[config.mk]
export PLATFORM = ihp-sg13g2
export DESIGN_NAME = ram_lsu_flat
export DESIGN_NICKNAME = d
export VERILOG_FILES = /design/src/rtl/ram_lsu_pkg.sv /design/src/rtl/ram_lsu_if.sv /design/src/rtl/ram_lsu_extend.sv /design/src/rtl/ram_lsu.sv /design/src/flat_wrapper.sv
export SDC_FILE = /design/constraint.sdc
export NUM_CORES = 1
export LEC_CHECK = 0
export ABC_AREA = 1
export BUFFER_PORTS_ARGS = -buffer_cell sg13g2_buf_2
export CORE_AREA = 18 18 171 174
export CTS_CLUSTER_SIZE = 7
export DETAILED_ROUTE_END_ITERATION = 10
export DIE_AREA = 0 0 189 192
export PLACE_DENSITY = 0.7
export SETUP_SLACK_MARGIN = 0.1
export SYNTH_ARGS = -nofsm -noshare
export SYNTH_HDL_FRONTEND = slang
export SYNTH_SLANG_ARGS = --single-unit
[constraint.sdc]
create_clock -name clk -period 3.56 [get_ports clk]
set_input_delay 0.178 -clock clk [delete_from_list [all_inputs] [get_ports clk]]
set_output_delay 0.178 -clock clk [all_outputs]
set_load 0.005 [all_outputs]
[src/rtl/ram_lsu_pkg.sv]
// Shared load/store decode: funct3 codes, FSM states and size/mask helpers.
// Pure declarations, no logic or timing of its own.
package ram_lsu_pkg;

  localparam logic [2:0] F3_B  = 3'b000;
  localparam logic [2:0] F3_H  = 3'b001;
  localparam logic [2:0] F3_W  = 3'b010;
  localparam logic [2:0] F3_BU = 3'b100;
  localparam logic [2:0] F3_HU = 3'b101;

  typedef enum logic {
    IDLE  = 1'b0,
    SPLIT = 1'b1
  } lsu_state_t;

  // Byte count from funct3[1:0]; the illegal code 11 is flagged elsewhere.
  function automatic logic [2:0] f3_size(input logic [1:0] sz);
    case (sz)
      2'b00:   return 3'd1;
      2'b01:   return 3'd2;
      default: return 3'd4;
    endcase
  endfunction

  function automatic logic [3:0] size_mask(input logic [2:0] nbytes);
    return 4'((5'd1 << nbytes) - 5'd1);
  endfunction

endpackage

[src/rtl/ram_lsu_if.sv]
// CPU request/response and RAM port bundle of the load/store unit.
// slave = the LSU itself, master = CPU pipeline plus RAM as seen from outside.
interface ram_lsu_if #(
  parameter int SCALE = 10
);
  logic              req_valid;
  logic              req_ready;
  logic              req_store;
  logic [2:0]        req_funct3;
  logic [31:0]       req_addr;
  logic [31:0]       req_wdata;
  logic              resp_valid;
  logic              resp_err;
  logic [31:0]       resp_rdata;
  logic              mem_oe;
  logic [SCALE-1:0]  mem_addr;
  logic [31:0]       mem_wdata;
  logic [3:0]        mem_we;
  logic [31:0]       mem_rdata;

  modport slave (
    input  req_valid, req_store, req_funct3, req_addr, req_wdata, mem_rdata,
    output req_ready, resp_valid, resp_err, resp_rdata,
           mem_oe, mem_addr, mem_wdata, mem_we
  );

  modport master (
    output req_valid, req_store, req_funct3, req_addr, req_wdata, mem_rdata,
    input  req_ready, resp_valid, resp_err, resp_rdata,
           mem_oe, mem_addr, mem_wdata, mem_we
  );
endinterface

[src/rtl/ram_lsu_extend.sv]
// Sign/zero extension of right-aligned load data by funct3; combinational, no backpressure.
module lsu_extend
  import ram_lsu_pkg::*;
(
  input  logic [31:0] i_data,
  input  logic [2:0]  i_funct3,
  output logic [31:0] o_data
);

  always_comb begin
    o_data = i_data;
    case (i_funct3)
      F3_B:    o_data = {{24{i_data[7]}}, i_data[7:0]};
      F3_H:    o_data = {{16{i_data[15]}}, i_data[15:0]};
      F3_BU:   o_data = {24'h0, i_data[7:0]};
      F3_HU:   o_data = {16'h0, i_data[15:0]};
      default: o_data = i_data;
    endcase
  end

endmodule

[src/rtl/ram_lsu.sv]
// RV32 load/store initiator for one RAM port; word-crossing accesses become two RAM accesses.
// Response 1 cycle after the last access (1 aligned, 2 split); req_ready drops only in SPLIT.
module ram_lsu
  import ram_lsu_pkg::*;
#(
  parameter int SCALE = 10
) (
  input logic      clk,
  input logic      rst,
  ram_lsu_if.slave bus
);

  lsu_state_t       r_state, w_next;
  logic [2:0]       r_f3, r_k;
  logic             r_store;
  logic [31:0]      r_wdata, r_p1;
  logic [SCALE-1:0] r_next_addr;
  logic             r_resp_valid, r_resp_err, r_resp_load, r_resp_split;

  logic [1:0]       w_off;
  logic [2:0]       w_n, w_k;
  logic             w_illegal, w_oor, w_err, w_split, w_accept;
  logic             w_mem_oe;
  logic [SCALE-1:0] w_mem_addr;
  logic [3:0]       w_mem_we, w_p1_mask;
  logic [31:0]      w_mem_wdata, w_raw, w_ext;

  assign w_off     = bus.req_addr[1:0];
  assign w_n       = f3_size(bus.req_funct3[1:0]);
  assign w_k       = 3'd4 - {1'b0, w_off};
  assign w_illegal = bus.req_store ? (bus.req_funct3[2] || (bus.req_funct3[1:0] == 2'b11))
                                   : ((bus.req_funct3 == 3'b011) || (bus.req_funct3[2:1] == 2'b11));
  // The whole access is rejected even when only its second half leaves the RAM.
  assign w_oor     = (|bus.req_addr[31:SCALE]) ||
                     ((32'(bus.req_addr[SCALE-1:0]) + 32'(w_n) - 32'd1) >= (32'd1 << SCALE));
  assign w_err     = w_illegal || w_oor;
  assign w_split   = ({1'b0, w_off} + w_n) > 3'd4;
  assign w_accept  = bus.req_valid && (r_state == IDLE) && rst;

  always_comb begin
    w_next      = r_state;
    w_mem_oe    = 1'b0;
    w_mem_addr  = bus.req_addr[SCALE-1:0];
    w_mem_we    = 4'b0000;
    w_mem_wdata = bus.req_wdata;
    case (r_state)
      IDLE: begin
        if (w_accept && !w_err) begin
          w_mem_oe = 1'b1;
          w_mem_we = bus.req_store ? size_mask(w_split ? w_k : w_n) : 4'b0000;
          if (w_split) w_next = SPLIT;
        end
      end
      SPLIT: begin
        w_mem_oe    = 1'b1;
        w_mem_addr  = r_next_addr;
        w_mem_we    = r_store ? size_mask(f3_size(r_f3[1:0]) - r_k) : 4'b0000;
        w_mem_wdata = r_wdata >> {r_k, 3'b000};
        w_next      = IDLE;
      end
      default: w_next = IDLE;
    endcase
    if (!rst) begin
      w_mem_oe = 1'b0;
      w_mem_we = 4'b0000;
    end
  end

  always_ff @(posedge clk) begin
    if (!rst) begin
      r_state      <= IDLE;
      r_resp_valid <= 1'b0;
      r_resp_err   <= 1'b0;
      r_resp_load  <= 1'b0;
      r_resp_split <= 1'b0;
    end else begin
      r_state      <= w_next;
      r_resp_valid <= (w_accept && (w_err || !w_split)) || (r_state == SPLIT);
      r_resp_err   <= w_accept && w_err;
      r_resp_load  <= (w_accept && !w_err && !w_split && !bus.req_store) ||
                      ((r_state == SPLIT) && !r_store);
      r_resp_split <= (r_state == SPLIT);
    end
  end

  always_ff @(posedge clk) begin
    if (w_accept) r_f3 <= bus.req_funct3;
    if (w_accept && w_split && !w_err) begin
      r_store     <= bus.req_store;
      r_wdata     <= bus.req_wdata;
      r_next_addr <= (bus.req_addr[SCALE-1:0] | SCALE'(3)) + SCALE'(1);
      r_k         <= w_k;
    end
    if (r_state == SPLIT) r_p1 <= bus.mem_rdata;
  end

  // Part-2 bytes sit above the k part-1 bytes captured during SPLIT.
  assign w_p1_mask = size_mask(r_k);
  assign w_raw = r_resp_split
               ? ((bus.mem_rdata << {r_k, 3'b000}) |
                  (r_p1 & {{8{w_p1_mask[3]}}, {8{w_p1_mask[2]}}, {8{w_p1_mask[1]}}, {8{w_p1_mask[0]}}}))
               : bus.mem_rdata;

  lsu_extend u_extend (
    .i_data   (w_raw),
    .i_funct3 (r_f3),
    .o_data   (w_ext)
  );

  assign bus.req_ready  = (r_state == IDLE);
  assign bus.resp_valid = r_resp_valid;
  assign bus.resp_err   = r_resp_err;
  assign bus.resp_rdata = r_resp_load ? w_ext : 32'h0;
  assign bus.mem_oe     = w_mem_oe;
  assign bus.mem_addr   = w_mem_addr;
  assign bus.mem_we     = w_mem_we;
  assign bus.mem_wdata  = w_mem_wdata;

endmodule

[src/flat_wrapper.sv]
// flat-port wrapper written by rule: the top's interface ports become plain ports
module ram_lsu_flat import ram_lsu_pkg::*;
#(
  parameter int SCALE = 10
)
  (clk, rst, bus_req_valid, bus_req_store, bus_req_funct3, bus_req_addr, bus_req_wdata, bus_mem_rdata, bus_req_ready, bus_resp_valid, bus_resp_err, bus_resp_rdata, bus_mem_oe, bus_mem_addr, bus_mem_wdata, bus_mem_we);
  ram_lsu_if #(.SCALE(SCALE)) bus_i ();
  input logic clk;
  input logic rst;
  input wire logic [$bits(bus_i.req_valid)-1:0] bus_req_valid;
  input wire logic [$bits(bus_i.req_store)-1:0] bus_req_store;
  input wire logic [$bits(bus_i.req_funct3)-1:0] bus_req_funct3;
  input wire logic [$bits(bus_i.req_addr)-1:0] bus_req_addr;
  input wire logic [$bits(bus_i.req_wdata)-1:0] bus_req_wdata;
  input wire logic [$bits(bus_i.mem_rdata)-1:0] bus_mem_rdata;
  output wire logic [$bits(bus_i.req_ready)-1:0] bus_req_ready;
  output wire logic [$bits(bus_i.resp_valid)-1:0] bus_resp_valid;
  output wire logic [$bits(bus_i.resp_err)-1:0] bus_resp_err;
  output wire logic [$bits(bus_i.resp_rdata)-1:0] bus_resp_rdata;
  output wire logic [$bits(bus_i.mem_oe)-1:0] bus_mem_oe;
  output wire logic [$bits(bus_i.mem_addr)-1:0] bus_mem_addr;
  output wire logic [$bits(bus_i.mem_wdata)-1:0] bus_mem_wdata;
  output wire logic [$bits(bus_i.mem_we)-1:0] bus_mem_we;
  assign bus_i.req_valid = bus_req_valid;
  assign bus_i.req_store = bus_req_store;
  assign bus_i.req_funct3 = bus_req_funct3;
  assign bus_i.req_addr = bus_req_addr;
  assign bus_i.req_wdata = bus_req_wdata;
  assign bus_i.mem_rdata = bus_mem_rdata;
  assign bus_req_ready = bus_i.req_ready;
  assign bus_resp_valid = bus_i.resp_valid;
  assign bus_resp_err = bus_i.resp_err;
  assign bus_resp_rdata = bus_i.resp_rdata;
  assign bus_mem_oe = bus_i.mem_oe;
  assign bus_mem_addr = bus_i.mem_addr;
  assign bus_mem_wdata = bus_i.mem_wdata;
  assign bus_mem_we = bus_i.mem_we;
  ram_lsu #(.SCALE(SCALE)) u_core (.clk(clk), .rst(rst), .bus(bus_i));
endmodule
[ihp-sg13g2_excerpts/config.mk]
# Excerpt of ihp-sg13g2/config.mk
# The design's config.mk overrides what is set with ?=.
export DONT_USE_CELLS += \
sg13g2_lgcp_1 \
sg13g2_sighold \
sg13g2_slgcp_1 \
sg13g2_dfrbp_2
export MIN_ROUTING_LAYER    ?= Metal2
export MAX_ROUTING_LAYER    ?= Metal5
[ihp-sg13g2_excerpts/tech.lef]
# Excerpt of ihp-sg13g2/lef/sg13g2_tech.lef
LAYER Metal1
  TYPE ROUTING ;
  DIRECTION HORIZONTAL ;
  PITCH 0.42 ;
  WIDTH 0.16 ;
END Metal1
LAYER Metal2
  TYPE ROUTING ;
  DIRECTION VERTICAL ;
  PITCH 0.48 ;
  WIDTH 0.20 ;
END Metal2
LAYER Metal3
  TYPE ROUTING ;
  DIRECTION HORIZONTAL ;
  PITCH 0.42 ;
  WIDTH 0.20 ;
END Metal3
LAYER Metal4
  TYPE ROUTING ;
  DIRECTION VERTICAL ;
  PITCH 0.48 ;
  WIDTH 0.20 ;
END Metal4
LAYER Metal5
  TYPE ROUTING ;
  DIRECTION HORIZONTAL ;
  PITCH 0.42 ;
  WIDTH 0.20 ;
END Metal5
# Excerpt of ihp-sg13g2/lef/sg13g2_stdcell.lef
SITE CoreSite
  CLASS CORE ;
  SIZE 0.48 BY 3.78 ;
END CoreSite
[ihp-sg13g2_excerpts/setRC.tcl]
# Excerpt of ihp-sg13g2/setRC.tcl
# Resistance in kohm and capacitance in pF, per um of wire. Final timing uses extracted values instead.
set_layer_rc -layer Metal2 -resistance 2.53519E-03 -capacitance 1.69121E-04
set_layer_rc -layer Metal3 -resistance 1.54329E-03 -capacitance 1.82832E-04
set_layer_rc -layer Metal4 -resistance 6.31424E-04 -capacitance 1.66454E-04
set_layer_rc -layer Metal5 -resistance 6.84051E-04 -capacitance 8.57431E-05
set_wire_rc -signal -resistance 2.07259E-03 -capacitance 1.73072E-04
set_wire_rc -clock -resistance 2.48603E-03 -capacitance 1.44812E-04
[ihp-sg13g2_excerpts/cells.lib]
/* An excerpt, not the whole library; the values are those that the flow read. It holds, for a
   selection of cell families, the type with the most total area after synthesis of run 1. It also
   covers part of the worst setup path after layout of run 1. Delay tables are given for some arcs
   of that path, cut to the rows and columns near its slews and loads. Where several tables fit an
   arc's edges, the slowest sets its delay; tables that set no delay on this path are left out.
   Everything else is left out. */
/* ihp-sg13g2/lib/sg13g2_stdcell_typ_1p20V_25C.lib */
library (sg13g2_stdcell_typ_1p20V_25C) {
  delay_model : table_lookup;
  capacitive_load_unit (1,pf);
  leakage_power_unit : "1pW";
  time_unit : "1ns";
  voltage_unit : "1V";
  nom_temperature : 25;
  nom_voltage : 1.2;
  operating_conditions (sg13g2_stdcell_typ_1p20V_25C) {
    process : 1;
    temperature : 25;
    voltage : 1.2;
  }
  lu_table_template (TIMING_DELAY_7x7ds1) {
    variable_1 : input_net_transition;
    variable_2 : total_output_net_capacitance;
  }
  cell (sg13g2_a21oi_1) {
    area : 9.072;
    cell_leakage_power : 114.477;
    pin (Y) {
      direction : "output";
      function : "!((A1*A2)+B1)";
      max_capacitance : 0.3;
      timing () {
        related_pin : "B1";
        timing_sense : negative_unate;
        timing_type : combinational;
        when : "(A1 * !A2)";
        cell_rise (TIMING_DELAY_7x7ds1) {
          index_1 ("0.0186, 0.0966, 0.174");
          index_2 ("0.001, 0.0234");
          values ( \
            "0.0442518, 0.177882", \
            "0.0714742, 0.213119", \
            "0.0880628, 0.246723" \
          );
        }
      }
    }
    pin (A1) {
      direction : "input";
      capacitance : 0.00301392;
    }
    pin (A2) {
      direction : "input";
      capacitance : 0.00304949;
    }
    pin (B1) {
      direction : "input";
      capacitance : 0.00287829;
    }
  }
  cell (sg13g2_buf_1) {
    area : 7.2576;
    pin (X) {
      direction : "output";
      function : "A";
      max_capacitance : 0.3;
      timing () {
        related_pin : "A";
        timing_sense : positive_unate;
        timing_type : combinational;
        cell_rise (TIMING_DELAY_7x7ds1) {
          index_1 ("0.0186, 0.0966, 0.174");
          index_2 ("0.001, 0.0234, 0.039, 0.0648");
          values ( \
            "0.0497009, 0.115315, 0.158891, 0.230819", \
            "0.0829743, 0.149228, 0.192875, 0.26469", \
            "0.103788, 0.170779, 0.214343, 0.286279" \
          );
        }
      }
    }
    pin (A) {
      direction : "input";
      capacitance : 0.00226339;
    }
  }
  cell (sg13g2_dfrbpq_1) {
    area : 48.9888;
    cell_leakage_power : 510.516;
    pin (Q) {
      direction : "output";
      function : "IQ";
      max_capacitance : 0.3;
      timing () {
        related_pin : "CLK";
        timing_sense : non_unate;
        timing_type : rising_edge;
        cell_fall (TIMING_DELAY_7x7ds1) {
          index_1 ("0.0186, 0.0966, 0.174");
          index_2 ("0.0234, 0.039");
          values ( \
            "0.209118, 0.243731", \
            "0.246853, 0.281603", \
            "0.272107, 0.306819" \
          );
        }
      }
    }
    pin (CLK) {
      direction : "input";
      capacitance : 0.00276968;
    }
    pin (D) {
      direction : "input";
      capacitance : 0.00141962;
    }
    pin (RESET_B) {
      direction : "input";
      capacitance : 0.00508666;
    }
    ff (IQ,IQN) {
      clear : "RESET_B'";
      clocked_on : "CLK";
      next_state : "D";
    }
  }
  cell (sg13g2_nand2_1) {
    area : 7.2576;
    cell_leakage_power : 81.2456;
    pin (Y) {
      direction : "output";
      function : "!(A*B)";
      max_capacitance : 0.3;
    }
    pin (A) {
      direction : "input";
      capacitance : 0.00288593;
    }
    pin (B) {
      direction : "input";
      capacitance : 0.00297812;
    }
  }
  cell (sg13g2_nand2_2) {
    area : 10.8864;
    pin (Y) {
      direction : "output";
      function : "!(A*B)";
      max_capacitance : 0.6;
      timing () {
        related_pin : "A";
        timing_sense : negative_unate;
        timing_type : combinational;
        cell_fall (TIMING_DELAY_7x7ds1) {
          index_1 ("0.0966, 0.174, 0.3294");
          index_2 ("0.001, 0.0468");
          values ( \
            "0.0486642, 0.169885", \
            "0.0604594, 0.205843", \
            "0.0763355, 0.262417" \
          );
        }
      }
    }
    pin (A) {
      direction : "input";
      capacitance : 0.00559162;
    }
    pin (B) {
      direction : "input";
      capacitance : 0.00571313;
    }
  }
  cell (sg13g2_nor2_2) {
    area : 10.8864;
    pin (Y) {
      direction : "output";
      function : "!(A+B)";
      max_capacitance : 0.3;
      timing () {
        related_pin : "A";
        timing_sense : negative_unate;
        timing_type : combinational;
        cell_rise (TIMING_DELAY_7x7ds1) {
          index_1 ("0.0966, 0.174, 0.3294");
          index_2 ("0.0234, 0.039");
          values ( \
            "0.136898, 0.183051", \
            "0.16073, 0.209575", \
            "0.198483, 0.254663" \
          );
        }
      }
    }
    pin (A) {
      direction : "input";
      capacitance : 0.00580332;
    }
    pin (B) {
      direction : "input";
      capacitance : 0.00560432;
    }
  }
  cell (sg13g2_o21ai_1) {
    area : 9.072;
    cell_leakage_power : 126.64;
    pin (Y) {
      direction : "output";
      function : "!((A1+A2)*B1)";
      max_capacitance : 0.3;
      timing () {
        related_pin : "A2";
        timing_sense : negative_unate;
        timing_type : combinational;
        cell_fall (TIMING_DELAY_7x7ds1) {
          index_1 ("0.0966, 0.174, 0.3294");
          index_2 ("0.001, 0.0234");
          values ( \
            "0.0625656, 0.168741", \
            "0.0752713, 0.197652", \
            "0.0903018, 0.244209" \
          );
        }
      }
    }
    pin (A1) {
      direction : "input";
      capacitance : 0.00337155;
    }
    pin (A2) {
      direction : "input";
      capacitance : 0.0033406;
    }
    pin (B1) {
      direction : "input";
      capacitance : 0.00320963;
    }
  }
}
# [Word level (Yosys, flattened, before mapping)]
# Index checks and enable logic that the tools add are counted.
# W data, S select, Z words.
[classes] n_eq_ne=8 shift=5 n_mux=21 bitwise=3 order_cmp=2 reduce_logical=25 addsub=9
[ops] operator="$pmux W32 S4" n=1
[ops] operator="$mux W32" n=3
[ops] operator="$and A32 B32 Y32" n=1
[ops] operator="$ge A32 B11 Y1 const B" n=1
[ops] operator="$or A32 B32 Y32" n=1
[ops] operator="$shl A32 B6 Y32" n=1
[ops] operator="$shr A32 B6 Y32" n=1
[ops] operator="$sub A32 B1 Y32 const B" n=1
[ops] operator="$reduce_or A22 Y1" n=1
[ops] operator="$mux W4" n=4
[ops] operator="$pmux W3 S2" n=2
[ops] operator="$shl A1 B3 Y4 const A" n=3
[ops] operator="$sub A4 B1 Y4 const B" n=3
[ops] operator="$add A10 B3 Y11" n=1
[ops] operator="$add A10 B1 Y10 const B" n=1
[ops] operator="$logic_and A1 B1 Y1" n=10
[ops] operator="$mux W10" n=1
[ops] operator="$pmux W4 S2" n=1
[ops] operator="$logic_or A1 B1 Y1" n=7
[ops] operator="$eq A3 B3 Y1 const B" n=2
[ops] operator="$mux W3" n=2
[ops] operator="$mux W1" n=5
[ops] operator="$eq A2 B1 Y1 const B" n=2
[ops] operator="$eq A2 B2 Y1 const B" n=2
[ops] operator="other kinds (11)" n=16
[totals] wordCells=84 regBits=86 input_bits=103

# [Longest topological paths before layout]
# Gate-level depths: netlist of run 1.
[logic_depth] depth_word=12 depth_mapped=12

# [Modules after synthesis]
# From an unflattened synthesis of run 1, not the netlist that was laid out.
[hier_totals] cells_unflattened=891 area_unflattened_um2=10767.7
[by_module_without_submodules] mod="ram_lsu" area_per_inst_um2=10230.6 cells_each=821 n_inst=1 seq_area_each_um2=4115.1
[by_module_without_submodules] mod="lsu_extend" area_per_inst_um2=537.1 cells_each=70 n_inst=1 seq_area_each_um2=0.0

# [Least setup slack after synthesis of run 1]
# OpenSTA, ideal clock, no wires.
[synth_path] path_kind="register to output" from="register u_core.r_k[1]" to="output port bus_resp_rdata[22]" path_stages_with_launch=13 required_ps=3382 path_slack_ps=2394 t_arrival_ps=988 path_cell_list="dfrbpq_1 > nor2_2 > buf_4 > inv_4 > a21oi_1 > nand2_1 > o21ai_1 > nor2b_1 > nand2b_1 > buf_4 > buf_8 > a21oi_1 > nor2_1"
[synth_between] elab_chain_len=7 word_cells_on_any_way=8 classes_between="add/sub: 1; shift: 2; mux: 3; bitwise: 2"
[synth_rtl] element="start: declaration" line="ram_lsu.sv:14" source="logic [2:0] r_f3, r_k;"
[synth_rtl] element="start signal: assignment" line="ram_lsu.sv:92" source="r_k <= w_k;"
[synth_rtl] element="$shl A1 B3 Y4" line="ram_lsu_pkg.sv:26" source="return 4'((5'd1 << nbytes) - 5'd1);"
[synth_rtl] element="$sub A4 B1 Y4" line="ram_lsu_pkg.sv:26"
[synth_rtl] element="$and A32 B32 Y32" line="ram_lsu.sv:101" source="(r_p1 & {{8{w_p1_mask[3]}}, {8{w_p1_mask[2]}}, {8{w_p1_mask[1]}}, {8{w_p1_mask[0]}}}))"
[synth_rtl] element="$or A32 B32 Y32 (*)" line="ram_lsu.sv:100" source="? ((bus.mem_rdata << {r_k, 3'b000}) |"
[synth_rtl] element="$mux W32 (*)" line="ram_lsu.sv:100"
[synth_rtl] element="$pmux W32 S4 (*)" line="ram_lsu_extend.sv:12" source="case (i_funct3)"
[synth_rtl] element="$mux W32 (*)" line="ram_lsu.sv:113" source="assign bus.resp_rdata = r_resp_load ? w_ext : 32'h0;"
[synth_rtl] element="end: declaration" line="flat_wrapper.sv:19" source="output wire logic [$bits(bus_i.resp_rdata)-1:0] bus_resp_rdata;"
# Every way passes the cells marked *; elsewhere a longest branch is shown, timed or not.

# [Worst setup path after layout of run 1]
[layout_path] from="register u_core.r_k[1]" to="output port bus_resp_rdata[0]"
# Same word-level chain as after synthesis.

# [Use of the excerpt's cells after synthesis of run 1]
[synth_cells_by_type] cell_type="dfrbpq_1" n=84 area_um2=4115.1
[synth_cells_by_type] cell_type="nand2_1" n=154 area_um2=1117.7
[synth_cells_by_type] cell_type="a21oi_1" n=113 area_um2=1025.1
[synth_cells_by_type] cell_type="o21ai_1" n=98 area_um2=889.1
[synth_cells_by_type] cell_type="buf_1" n=25 area_um2=181.4
[synth_cells_by_type] cell_type="nor2_2" n=4 area_um2=43.5
[synth_cells_by_type] cell_type="nand2_2" n=3 area_um2=32.7
[synth_cells_by_type] cell_type="other types (24)" n=305 area_um2=2869.6
[synth_cells_by_type] cell_type="total" n=786 area_um2=10274.2

# [Cell delays on the worst setup path of the routed design of run 1]
# With extracted wires. A load is pins plus wire; the timer also models wire resistance, so a delay can differ from the table's value at that load.
[layout_launch] path_kind="register to output" launch_clock_arrival_ns=0.2931
[layout_arcs] cell_type="dfrbpq_1" arc="CLK -> Q" edge_in_out="rise -> fall" input_wire_delay_ns=0.0000 input_slew_ns=0.0286 fanout=6 load_cap_pF=0.0372 arc_delay_ns=0.2444
[layout_arcs] cell_type="nor2_2" arc="A -> Y" edge_in_out="fall -> rise" input_wire_delay_ns=0.0004 input_slew_ns=0.1192 fanout=4 load_cap_pF=0.0287 arc_delay_ns=0.1596
[layout_arcs] cell_type="nand2_2" arc="A -> Y" edge_in_out="rise -> fall" input_wire_delay_ns=0.0002 input_slew_ns=0.1366 fanout=2 load_cap_pF=0.0122 arc_delay_ns=0.0874
[layout_arcs] cell_type="nand2_2" arc="A -> Y" edge_in_out="fall -> rise" input_wire_delay_ns=0.0001 input_slew_ns=0.0648 fanout=6 load_cap_pF=0.0315 arc_delay_ns=0.0843
[layout_arcs] cell_type="buf_1" arc="A -> X" edge_in_out="rise -> rise" input_wire_delay_ns=0.0011 input_slew_ns=0.0833 fanout=6 load_cap_pF=0.0250 arc_delay_ns=0.1477
[layout_arcs] cell_type="buf_1" arc="A -> X" edge_in_out="rise -> rise" input_wire_delay_ns=0.0003 input_slew_ns=0.1080 fanout=7 load_cap_pF=0.0276 arc_delay_ns=0.1640
[layout_arcs] cell_type="buf_1" arc="A -> X" edge_in_out="rise -> rise" input_wire_delay_ns=0.0004 input_slew_ns=0.1188 fanout=6 load_cap_pF=0.0364 arc_delay_ns=0.1912
[layout_arcs] cell_type="buf_1" arc="A -> X" edge_in_out="rise -> rise" input_wire_delay_ns=0.0010 input_slew_ns=0.1540 fanout=6 load_cap_pF=0.0244 arc_delay_ns=0.1680
[layout_arcs] cell_type="buf_1" arc="A -> X" edge_in_out="rise -> rise" input_wire_delay_ns=0.0002 input_slew_ns=0.1064 fanout=6 load_cap_pF=0.0268 arc_delay_ns=0.1615
[layout_arcs] cell_type="o21ai_1" arc="A2 -> Y" edge_in_out="rise -> fall" input_wire_delay_ns=0.0001 input_slew_ns=0.1156 fanout=1 load_cap_pF=0.0034 arc_delay_ns=0.0772
[layout_arcs] cell_type="a21oi_1" arc="B1 -> Y" edge_in_out="fall -> rise" input_wire_delay_ns=0.0000 input_slew_ns=0.0609 fanout=1 load_cap_pF=0.0050 arc_delay_ns=0.0837
[layout_arcs] cell_type="buf_2" arc="A -> X" edge_in_out="rise -> rise" input_wire_delay_ns=0.0001 input_slew_ns=0.0743 fanout=1 load_cap_pF=0.0093 arc_delay_ns=0.0956
[layout_capture] t_arrival_ns=1.9613 required_ns=3.3820 path_slack_ns=1.4207

==> results.sh, run 1 <==
export IMPL_status="finished, violations left"
export IMPL_violations="fanout limit"
export IMPL_wl_per_cell_um=22.93
export IMPL_max_slew_worst_pin_slew_ns=0.4045
export IMPL_metal3_length_mm=11.55
export IMPL_taps=0
export IMPL_crit_fanout=7
export IMPL_yosys_area_top_type="dfrbpq_1"
export IMPL_core_um2=23660
export IMPL_critical_path_top_delay_family="buffers and inverters"
export IMPL_cts_tree="done"
export IMPL_power_switching_w=0.0004164
export IMPL_synthTopCellsByCount="nand2_1 (154), a21oi_1 (113), nor2_1 (105)"
export IMPL_critical_path_class="register to primary output"
export IMPL_cts_sinks=84
export IMPL_yosysUniqueCellTypes=31
export IMPL_max_freq_mhz=467.4
export IMPL_area_growth_synth_to_final_pct=29.31
export IMPL_leakage_nw=706.6
export IMPL_hp_class="primary input to register"
export IMPL_power_density_nw_per_um2=181.8
export IMPL_p_clk_share_pct=41.5
export IMPL_dp_hpwl_mm=20.66
export IMPL_place_ws_ns=1.714
export IMPL_cts_hold_buf=0
export IMPL_ys_warn_count=1
export IMPL_setup_viol=0
export IMPL_numPortBuffers=184
export IMPL_antenna_found_initial=0
export IMPL_drtIter0Drc=305
export IMPL_dieArea_um2=36290
export IMPL_setup_ws_ns=1.421
export IMPL_slew_headroom_pct=83.87
export IMPL_synth_most_common_cell="nand2_1"
export IMPL_vdd_drop_max_mv=5.189
export IMPL_drive_gt1_share_pct=19.73
export IMPL_htreeDepth=4
export IMPL_vias=5837
export IMPL_synth_area_um2=10270
export IMPL_num_rows=41
export IMPL_clk_latency_ns=0.30
export IMPL_cp_num_buf_inv=6
export IMPL_cp_arrival_ns=1.96
export IMPL_start_util_pct=43.43
export IMPL_ant_nets=0
export IMPL_final_util_pct=56.17
export IMPL_seq_power_share_pct=51.5
export IMPL_worst_setup_path_start_kind="register"
export IMPL_path_cells="nor2_2 -> nand2_2 -> nand2_2 -> buf_1 -> buf_1 -> buf_1 -> buf_1 -> buf_1 -> o21ai_1 -> a21oi_1 -> buf_2"
export IMPL_rsz0062_at_grt="false"
export IMPL_slowest_stage="dfrbpq_1"
export IMPL_grt_use_total_pct=9.346
export IMPL_hold_viol_final=0
export IMPL_grt_pass1_vias=5967
export IMPL_nets=1193
export IMPL_ys_seq_area_share_pct=40.05
export IMPL_fin_area_um2=13290
export IMPL_crit_path_frequent_cell="buf_1"
export IMPL_path_clk_slew_ns=0.03
export IMPL_die_h_um=192
export IMPL_syn_avg_cell_area_um2=13.07
export IMPL_metal2_length_mm=13.15
export IMPL_clk_path_buf_depth=2
export IMPL_wl_metal4_um=517
export IMPL_finalCritPeriodShare_pct=60.09
export IMPL_cts_made_buffers=17
export IMPL_yosys_most_used_dff="dfrbpq_1"
export IMPL_grt_ovfl_total=0
export IMPL_critPathRequiredTime_ns=3.38
export IMPL_synth_area_leaders="dfrbpq_1 (40%), nand2_1 (11%), a21oi_1 (10%)"
export IMPL_drc=0
export IMPL_endpoint_kind="primary output"
export IMPL_grt_pass1_wl_mm=39.20
export IMPL_dr_pass1_iters=4
export IMPL_postCtsSetupRepairBufs=0
export IMPL_drv_fanout=1
export IMPL_diodes=0
export IMPL_io_pins=185
export IMPL_cap_violations=0
export IMPL_root_buffer="buf_8"
export IMPL_place_area_um2=12470
export IMPL_ys_seq_elements=84
export IMPL_p_sw_share_pct=17.24
export IMPL_grt_start_max_net_pins=17
export IMPL_place_congestion=0.5854
export IMPL_cts_repair_resized=0
export IMPL_combPwrFrac_pct=7.0
export IMPL_fin_setup_tns_ns=0
export IMPL_synth_cells=786
export IMPL_slew_viol_final=0
export IMPL_viasPerCell=5.306
export IMPL_fin_skew_ns=0.002669
export IMPL_synth_top_cell_area_share_pct=40.05
export IMPL_p_total_w=0.002415
export IMPL_min_period_ns=2.139
export IMPL_p_int_w=0.001998
export IMPL_die_w_um=189
export IMPL_drt_wl_total_mm=25.22
export IMPL_cpPeakStageDelay_ns=0.24
==> area by class of cell <==
class / count / area [um2]
fillers: 1425 / 10370
inverters: 75 / 437.3
repair buffers: 251 / 2156
flip-flops and latches: 84 / 4115
multi-input cells: 577 / 5155
clock inverters: 12 / 65.32
tie cells: 84 / 609.6
clock buffers: 17 / 749.3
==> logic make-up (layout without fill, tap and decap cells) <==
family          count (synthesis)  after routing  share of synthesized area [%]
compound gates                244            244                          22.37
xor+xnor                        9              9                          1.272
buf+inv                       124            355                          9.713
flops                          84             84                          40.05
mux                            25             25                          4.415
other cells                     1             84                        0.07064
simple gates                  299            299                          22.11
==> through the flow <==
stage | cells | hold slack (ns)
finish | 1100 | 0.05833
global route | 1100 | 0.04382
CTS | 1100 | 0.04257
detailed placement | 1071 | 0.2883
global placement | 1071 | 0.2802
floorplan | 869 | 0.2501
==> path summary, 6_finish.rpt <==
kind / startpoint / endpoint / slack (ns) / depth (start not counted)
worst max-delay path: u_core.r_k[1]$_DFFE_PP_ / bus_resp_rdata[0] / 1.42 / 11
worst min-delay path: bus_req_wdata[15] / u_core.r_wdata[15]$_DFFE_PP_ / 0.06 / 3
worst max register to register: u_core.r_state$_SDFF_PP0_ / u_core.r_wdata[2]$_DFFE_PP_ / 1.68 / 11
worst min register to register: u_core.r_next_addr[9]$_DFFE_PP_ / u_core.r_next_addr[9]$_DFFE_PP_ / 0.29 / 2
==> worst register-to-register path, stage delays in order, from the launching register on <==
cell and delay, ns:
dfrbpq_1 0.26, inv_8 0.04, nand3_1 0.25, inv_1 0.10, nand3_1 0.16, nor2b_2 0.17
buf_1 0.17, buf_1 0.15, buf_1 0.17, buf_1 0.18, nor2_1 0.06, a21oi_1 0.06
==> layer usage <==
metal   GRT usage [%]  part of all wire [%]
Metal5              0                 0.016
Metal2          23.15                    52
Metal4         0.2262                   2.0
Metal3          15.04                    46
==> cells in the final DEF (no fill, tap or decap), drive strengths merged <==
| cell | synthesis | final |
|---|---|---|
| nand3b | 1 | 1 |
| and2 | 1 | 1 |
| buf | 49 | 268 |
| nor2 | 109 | 109 |
| o21ai | 98 | 98 |
| xnor2 | 6 | 6 |
| inv | 75 | 87 |
| nand4 | 1 | 1 |
| nor3 | 1 | 1 |
| nor2b | 8 | 8 |
| nand2b | 6 | 6 |
| or2 | 1 | 1 |
| nand3 | 14 | 14 |
| dfrbpq | 84 | 84 |
| tiehi | 1 | 84 |
| a21o | 12 | 12 |
| mux2 | 25 | 25 |
| a21oi | 114 | 114 |
| xor2 | 3 | 3 |
| nand2 | 157 | 157 |
| a22oi | 20 | 20 |
==> power by group through the flow <==
stage	combinational, W	sequential (W)	clock [W]
CTS	0.000167	0.00124	0.00102
floorplan	0.0000843	0.00125	0
global placement	0.000165	0.00126	0
finish	0.000168	0.00124	0.00100
global route	0.000187	0.00124	0.00105
detailed placement	0.000166	0.00126	0
==> flip-flops by register name, indices dropped and copies added (netlist names) <==
register               count
u_core.r_p1               32
u_core.r_state             1
u_core.bus.resp_err        1
u_core.r_k                 3
u_core.r_wdata            32
u_core.r_f3                3
u_core.bus.resp_valid      1
u_core.r_store             1
u_core.r_next_addr         8
u_core.r_resp_load         1
u_core.r_resp_split        1
Power figures use the tool's default switching activity.
==> run 2: changes to the inputs <==
--- a/config.mk
+++ b/config.mk
@@ -5,13 +5,13 @@
 export SDC_FILE = /design/constraint.sdc
 export NUM_CORES = 1
 export LEC_CHECK = 0
-export ABC_AREA = 1
+export ABC_AREA = 0
 export BUFFER_PORTS_ARGS = -buffer_cell sg13g2_buf_2
 export CORE_AREA = 18 18 171 174
 export CTS_CLUSTER_SIZE = 7
 export DETAILED_ROUTE_END_ITERATION = 10
 export DIE_AREA = 0 0 189 192
-export PLACE_DENSITY = 0.7
+export PLACE_DENSITY = 0.71
 export SETUP_SLACK_MARGIN = 0.1
 export SYNTH_ARGS = -nofsm -noshare
 export SYNTH_HDL_FRONTEND = slang
==> constraint.sdc (replaced) <==
create_clock -name clk -period 2.22 [get_ports clk]
set_input_delay 0.111 -clock clk [delete_from_list [all_inputs] [get_ports clk]]
set_output_delay 0.111 -clock clk [all_outputs]
set_load 0.005 [all_outputs]
==> run 2 against run 1 <==
The flow still finishes with violations (fanout limit). Design area increased by 1.2%. Cell count is 14% lower. Sequential share of layout area down 0.37 points. First-iteration DRC count is 11% higher. Critical path depth down 3. Core utilization up 0.68 points. Wire length up 0.19%. Area after synthesis up 1.2%. Count of clock-buffer cells in the layout did not move. Largest cell class unchanged. Global-route usage about the same. Critical path type unchanged. Setup slack got worse by 1.2 ns.
==> results.sh, run 2 <==
export IMPL_min_period_ns=1.951
export IMPL_max_freq_mhz=512.5
export IMPL_cts_sinks=84
export IMPL_root_buffer="buf_8"
export IMPL_synth_top_cell_area_share_pct=39.59
export IMPL_synth_area_leaders="dfrbpq_1 (40%), mux2_1 (18%), a21oi_1 (5.5%)"
export IMPL_slew_headroom_pct=86.00
export IMPL_p_total_w=0.003955
export IMPL_taps=0
export IMPL_slowest_stage="a221oi_1"
export IMPL_grt_ovfl_total=0
export IMPL_critPathRequiredTime_ns=2.11
export IMPL_power_density_nw_per_um2=294.1
export IMPL_endpoint_kind="primary output"
export IMPL_dieArea_um2=36290
export IMPL_leakage_nw=709.9
export IMPL_hp_class="primary input to register"
export IMPL_cp_num_buf_inv=3
export IMPL_place_inst=912
export IMPL_syn_avg_cell_area_um2=16.22
export IMPL_htreeDepth=4
export IMPL_drc=0
export IMPL_diodes=0
export IMPL_cpPeakStageDelay_ns=0.24
export IMPL_postCtsSetupRepairBufs=0
export IMPL_setup_viol=0
export IMPL_max_slew_worst_pin_slew_ns=0.3511
export IMPL_num_rows=41
export IMPL_fin_setup_tns_ns=0
export IMPL_hold_viol_final=0
export IMPL_yosys_most_used_dff="dfrbpq_1"
export IMPL_grt_pass1_wl_mm=38.35
export IMPL_start_util_pct=43.94
export IMPL_worstHoldStart="bus_req_wdata[13]"
export IMPL_reg_largest_list="u_core.r_p1: 32 flops, u_core.r_wdata: 32 flops, u_core.r_next_addr: 8 flops"
export IMPL_ys_seq_area_share_pct=39.59
export IMPL_hold_slack_ns=0.01866
export IMPL_antenna_found_initial=0
export IMPL_numPortBuffers=184
export IMPL_r2r_end="u_core.r_wdata[27]$_DFFE_PP_"
export IMPL_core_um2=23660
export IMPL_wl_per_cell_um=26.57
export IMPL_place_congestion=0.5827
export IMPL_metal2_length_mm=13.14
export IMPL_cts_tree="done"
export IMPL_path_clk_slew_ns=0.03
export IMPL_drt_wl_total_mm=25.27
export IMPL_grt_pass1_vias=5643
export IMPL_vias=5383
export IMPL_drive_gt1_share_pct=22.29
export IMPL_cp_arrival_ns=1.84
export IMPL_nets=1044
export IMPL_slew_viol_final=0
export IMPL_clk_path_buf_depth=2
export IMPL_ff2ff_setup_slack_ns=0.71
export IMPL_holdPathStages=2
export IMPL_stdcell_count=951
export IMPL_rr_worst_depth=7
export IMPL_fillerInstances=1351
export IMPL_drtIter0Drc=339
export IMPL_critical_path_top_delay_family="compound AO/OA/AOI/OAI gates"
export IMPL_viasPerCell=5.660
export IMPL_clk_latency_ns=0.29
export IMPL_yosys_area_top_type="dfrbpq_1"
export IMPL_synth_most_common_cell="mux2_1"
export IMPL_final_cell_mix="buf_2 (186), mux2_1 (105), dfrbpq_1 (84), tiehi (84), a21oi_1 (63)"
export IMPL_synth_cells=641
export IMPL_violations="fanout limit"
export IMPL_layout_commonest_cell="buf_2"
export IMPL_ys_seq_elements=84
export IMPL_ant_nets=0
export IMPL_synth_area_um2=10390
export IMPL_die_w_um=189
export IMPL_dr_pass1_iters=4
export IMPL_finalCritPeriodShare_pct=87.90
export IMPL_die_h_um=192
export IMPL_status="finished, violations left"
export IMPL_area_growth_synth_to_final_pct=29.38
export IMPL_synthTopCellsByCount="mux2_1 (105), dfrbpq_1 (84), a21oi_1 (63)"
export IMPL_vdd_drop_max_mv=5.589
export IMPL_whs_endpoint="u_core.r_wdata[13]$_DFFE_PP_"
export IMPL_rsz0062_at_grt="false"
export IMPL_io_pins=185
export IMPL_grt_use_total_pct=9.305
export IMPL_dp_hpwl_mm=20.62
export IMPL_yosysUniqueCellTypes=36
export IMPL_critical_path_class="register to primary output"
export IMPL_ys_warn_count=1
export IMPL_place_area_um2=12470
export IMPL_metal3_length_mm=11.45
export IMPL_cts_made_buffers=17
export IMPL_grt_start_max_net_pins=17
export IMPL_fin_skew_ns=0.003166
export IMPL_path_cells="buf_2 -> or3_1 -> a221oi_1 -> a21o_1 -> a21o_1 -> buf_1 -> a21oi_1 -> buf_2"
export IMPL_cap_violations=0
export IMPL_worst_setup_path_start_kind="register"
export IMPL_r2r_start="u_core.r_state$_SDFF_PP0_"
export IMPL_wl_metal4_um=679
export IMPL_drv_fanout=1
export IMPL_crit_fanout=8
export IMPL_fin_area_um2=13450
[run 2: cell types whose count changed in the layout (fill, tap and decap cells not counted), moves of 8 or more]
cell,previous run,this run
a21oi_1,113,63
dlygate4sd3_1,0,10
a21o_1,12,3
nand2_1,154,42
a221oi_1,0,9
nor2b_1,7,39
and2_1,1,21
inv_1,81,36
mux2_1,25,105
nor3_1,0,17
a22oi_1,20,45
nand2b_1,6,14
nor2_1,105,16
o21ai_1,98,47
[run 2: timing repair]
action / 4_1_cts / 5_1_grt
hold buffers: 2 / 8
hold endpoints to repair: 2 / 8
resized for setup: 0 / 0
[run 2: report_power, final]
group,total (W),internal [W],switching [W]
clock network,0.00161,0.00109,0.000512
logic,0.000281,0.000137,0.000144
registers,0.00207,0.00206,0.00000877
total,0.00395,0.00329,0.000665
[run 2: how the worst max path moves through the flow]
| stage | to | cells past startpoint | from |
|---|---|---|---|
| after floorplan | bus_resp_rdata[22] | 9 | u_core.r_k[0]$_DFFE_PP_ |
| after global placement | bus_resp_rdata[17] | 8 | u_core.r_k[0]$_DFFE_PP_ |
| after detailed placement | bus_resp_rdata[25] | 8 | u_core.r_k[0]$_DFFE_PP_ |
| after CTS | bus_resp_rdata[25] | 8 | u_core.r_k[0]$_DFFE_PP_ |
| after global routing | bus_resp_rdata[25] | 8 | u_core.r_k[0]$_DFFE_PP_ |
| final | bus_resp_rdata[27] | 8 | u_core.r_k[0]$_DFFE_PP_ |
[run 2: area by class of cell]
class	count	area (um2)	area share, %
Sequential cell	84	4115	30.60
Inverter	24	130.6	0.9714
Timing Repair Buffer	257	2301	17.11
Multi-Input combinational cell	473	5478	40.73
Tie cell	84	609.6	4.533
Clock buffer	17	749.3	5.572
Clock inverter	12	65.32	0.4857
[run 2: logic make-up (layout without fill, tap and decap cells)]
logic type	Yosys count	count (layout)	share of synthesized area [%]
simple gates	189	189	16.48
compound gates	169	169	16.20
mux	107	107	18.89
flops	84	84	39.59
buf+inv	83	310	7.647
xor+xnor	8	8	1.117
other cells	1	84	0.06983
[run 2: through the flow]
step	worst slack [ns]	util, %
3_5_place_dp	0.5896	52.72
6_report	0.2686	56.85
3_3_place_gp	0.6653	52.72
5_1_grt	0.1001	56.85
2_1_floorplan	1.028	-
4_1_cts	0.2673	56.30
[run 2: layer usage]
layer	global-route usage, %	share of wire [%]	vias up
Metal1	-	-	2871
Metal2	23.25	52	2394
Metal5	0	0	-
Metal4	0.08797	2.7	0
Metal3	14.92	45	118
[run 2: worst reg2reg max path: stages (launching register included)]
cell	delay, ns
dfrbpq_1	0.26
nand3b_1	0.15
nand2b_1	0.11
nor4_1	0.12
nand2_1	0.22
buf_4	0.17
buf_1	0.19
mux2_1	0.18
==> run 3: changes to the inputs <==
--- a/config.mk
+++ b/config.mk
@@ -7,10 +7,10 @@
 export LEC_CHECK = 0
 export ABC_AREA = 0
 export BUFFER_PORTS_ARGS = -buffer_cell sg13g2_buf_2
-export CORE_AREA = 18 18 171 174
+export CORE_AREA = 18 18 189 158
 export CTS_CLUSTER_SIZE = 7
 export DETAILED_ROUTE_END_ITERATION = 10
-export DIE_AREA = 0 0 189 192
+export DIE_AREA = 0 0 207 176
 export PLACE_DENSITY = 0.71
 export SETUP_SLACK_MARGIN = 0.1
 export SYNTH_ARGS = -nofsm -noshare
==> run 3 against run 2 <==
The flow still finishes with violations (fanout limit). Fmax shrank 0.72%. Critical path depth unchanged. Wire length rose by 3.0%. Die area rose by 0.40%. Sequential power about the same. First-iteration DRC count down 27%. Global-route usage increased by 0.23 points. Cell count grew 1.2%. Sequential cell count is the same. Sequential share of layout area shrank 0.39 points. Largest power group unchanged.
==> results.sh, run 3 (synthesis gave the netlist of run 2 again) <==
export IMPL_status="finished, violations left"
export IMPL_violations="fanout limit"
export IMPL_holdPathStages=3
export IMPL_critPathRequiredTime_ns=2.11
export IMPL_slew_headroom_pct=83.69
export IMPL_postCtsSetupRepairBufs=0
export IMPL_drc=0
export IMPL_rsz0062_at_grt="false"
export IMPL_root_buffer="buf_8"
export IMPL_clk_path_buf_depth=2
export IMPL_fin_skew_ns=0.007008
export IMPL_min_period_ns=1.965
export IMPL_final_cell_mix="buf_2 (186), mux2_1 (105), dfrbpq_1 (84), tiehi (84), a21oi_1 (63)"
export IMPL_cap_violations=0
export IMPL_cts_made_buffers=17
export IMPL_num_rows=36
export IMPL_dp_hpwl_mm=21.08
export IMPL_setup_viol=0
export IMPL_grt_use_total_pct=9.533
export IMPL_area_growth_synth_to_final_pct=31.04
export IMPL_drt_wl_total_mm=26.02
export IMPL_htreeDepth=4
export IMPL_numPortBuffers=184
export IMPL_ant_nets=0
export IMPL_die_w_um=207
export IMPL_drive_gt1_share_pct=21.93
export IMPL_grt_start_max_net_pins=17
export IMPL_fin_area_um2=13620
export IMPL_power_density_nw_per_um2=291.1
export IMPL_cts_repair_resized=0
export IMPL_clk_latency_ns=0.30
export IMPL_start_util_pct=44.83
export IMPL_path_clk_slew_ns=0.03
export IMPL_vdd_drop_max_mv=3.681
export IMPL_grt_pass1_wl_mm=40.01
export IMPL_rr_worst_depth=7
export IMPL_whs_endpoint="u_core.bus.resp_valid$_SDFF_PN0_"
export IMPL_io_pins=185
export IMPL_max_freq_mhz=508.8
export IMPL_cp_arrival_ns=1.85
export IMPL_leakage_nw=673.4
export IMPL_drv_fanout=1
export IMPL_endpoint_kind="primary output"
export IMPL_dr_pass1_iters=4
export IMPL_taps=0
export IMPL_layout_commonest_cell="buf_2"
export IMPL_cts_tree="done"
export IMPL_max_slew_worst_pin_slew_ns=0.4089
export IMPL_ff2ff_setup_slack_ns=0.73
export IMPL_worst_setup_path_start_kind="register"
export IMPL_die_h_um=176
export IMPL_cts_sinks=84
export IMPL_r2r_start="u_core.r_state$_SDFF_PP0_"
export IMPL_core_um2=23190
export IMPL_finalCritPeriodShare_pct=88.53
export IMPL_place_inst=912
export IMPL_drtIter0Drc=249
export IMPL_wl_per_cell_um=27.04
export IMPL_antenna_found_initial=0
export IMPL_slew_viol_final=0
export IMPL_vias=5534
export IMPL_diodes=0
export IMPL_grt_ovfl_total=0
export IMPL_critical_path_class="register to primary output"
export IMPL_fin_setup_tns_ns=0
export IMPL_nets=1055
export IMPL_crit_start="u_core.r_k[0]$_DFFE_PP_"
export IMPL_crit_fanout=8
export IMPL_reg_largest_list="u_core.r_p1: 32 flops, u_core.r_wdata: 32 flops, u_core.r_next_addr: 8 flops"
export IMPL_stdcell_count=962
export IMPL_viasPerCell=5.753
export IMPL_place_area_um2=12460
export IMPL_hold_viol_final=0
export IMPL_r2r_end="u_core.r_wdata[24]$_DFFE_PP_"
export IMPL_worstHoldStart="rst"
export IMPL_place_congestion=0.6032
export IMPL_hp_class="primary input to register"
export IMPL_grt_pass1_vias=5836
export IMPL_dieArea_um2=36430
run 3: final cells by class:
cell class,instances,area (um2)
multi-input combinational,473,5478
clock buffer,17,749.3
fill,1299,9567
sequential,84,4115
inverter,24,130.6
timing repair buffer,268,2473
tie,84,609.6
clock inverter,12,65.32
run 3: timing repair:
action,CTS,global route
endpoints found under the setup margin,0,0
hold endpoints to repair,14,7
hold buffers,14,7
run 3: worst max-delay path by stage:
stage                               endpoint  slack, ns  cells after the start
after floorplan           bus_resp_rdata[22]       1.03                      9
after global placement    bus_resp_rdata[28]       0.68                      8
after detailed placement  bus_resp_rdata[29]       0.58                      8
after CTS                 bus_resp_rdata[29]       0.26                      8
after global routing      bus_resp_rdata[22]       0.11                      8
final                     bus_resp_rdata[29]       0.25                      8
run 3: routing by layer:
layer | part of all wire [%] | vias up | wire (um) | GRT usage, %
Metal5 | 0 | - | 0 | 0
Metal4 | 2.1 | 0 | 554 | 0.1942
Metal3 | 48 | 88 | 12460 | 16.35
Metal2 | 50 | 2546 | 13000 | 22.15
Metal1 | - | 2900 | - | -
run 3: worst max-delay path: stages, from the launching register on:
cell      delay [ns]
dfrbpq_1        0.24
or3_1           0.18
nand2_1         0.25
a22oi_1         0.16
a21o_1          0.24
buf_1           0.17
buf_1           0.14
a21oi_1         0.09
buf_2           0.09
run 3: per-stage QoR:
| step | setup WS, ns | total power [W] | hold WS (ns) | utilization (%) |
|---|---|---|---|---|
| detailed placement | 0.5773 | 0.002355 | 0.3096 | 53.75 |
| finish | 0.2546 | 0.003965 | 0.01824 | 58.74 |
| global placement | 0.6758 | 0.002353 | 0.3090 | 53.75 |
| global route | 0.1077 | 0.004086 | 0.0004390 | 58.74 |
| CTS | 0.2562 | 0.003982 | 0.001122 | 58.25 |
| floorplan | 1.028 | 0.002227 | 0.1984 | - |
run 3: report_power, final:
part,switching (W),internal [W]
Combinational,0.000148,0.000147
Clock,0.000507,0.00109
Sequential,0.00000840,0.00206
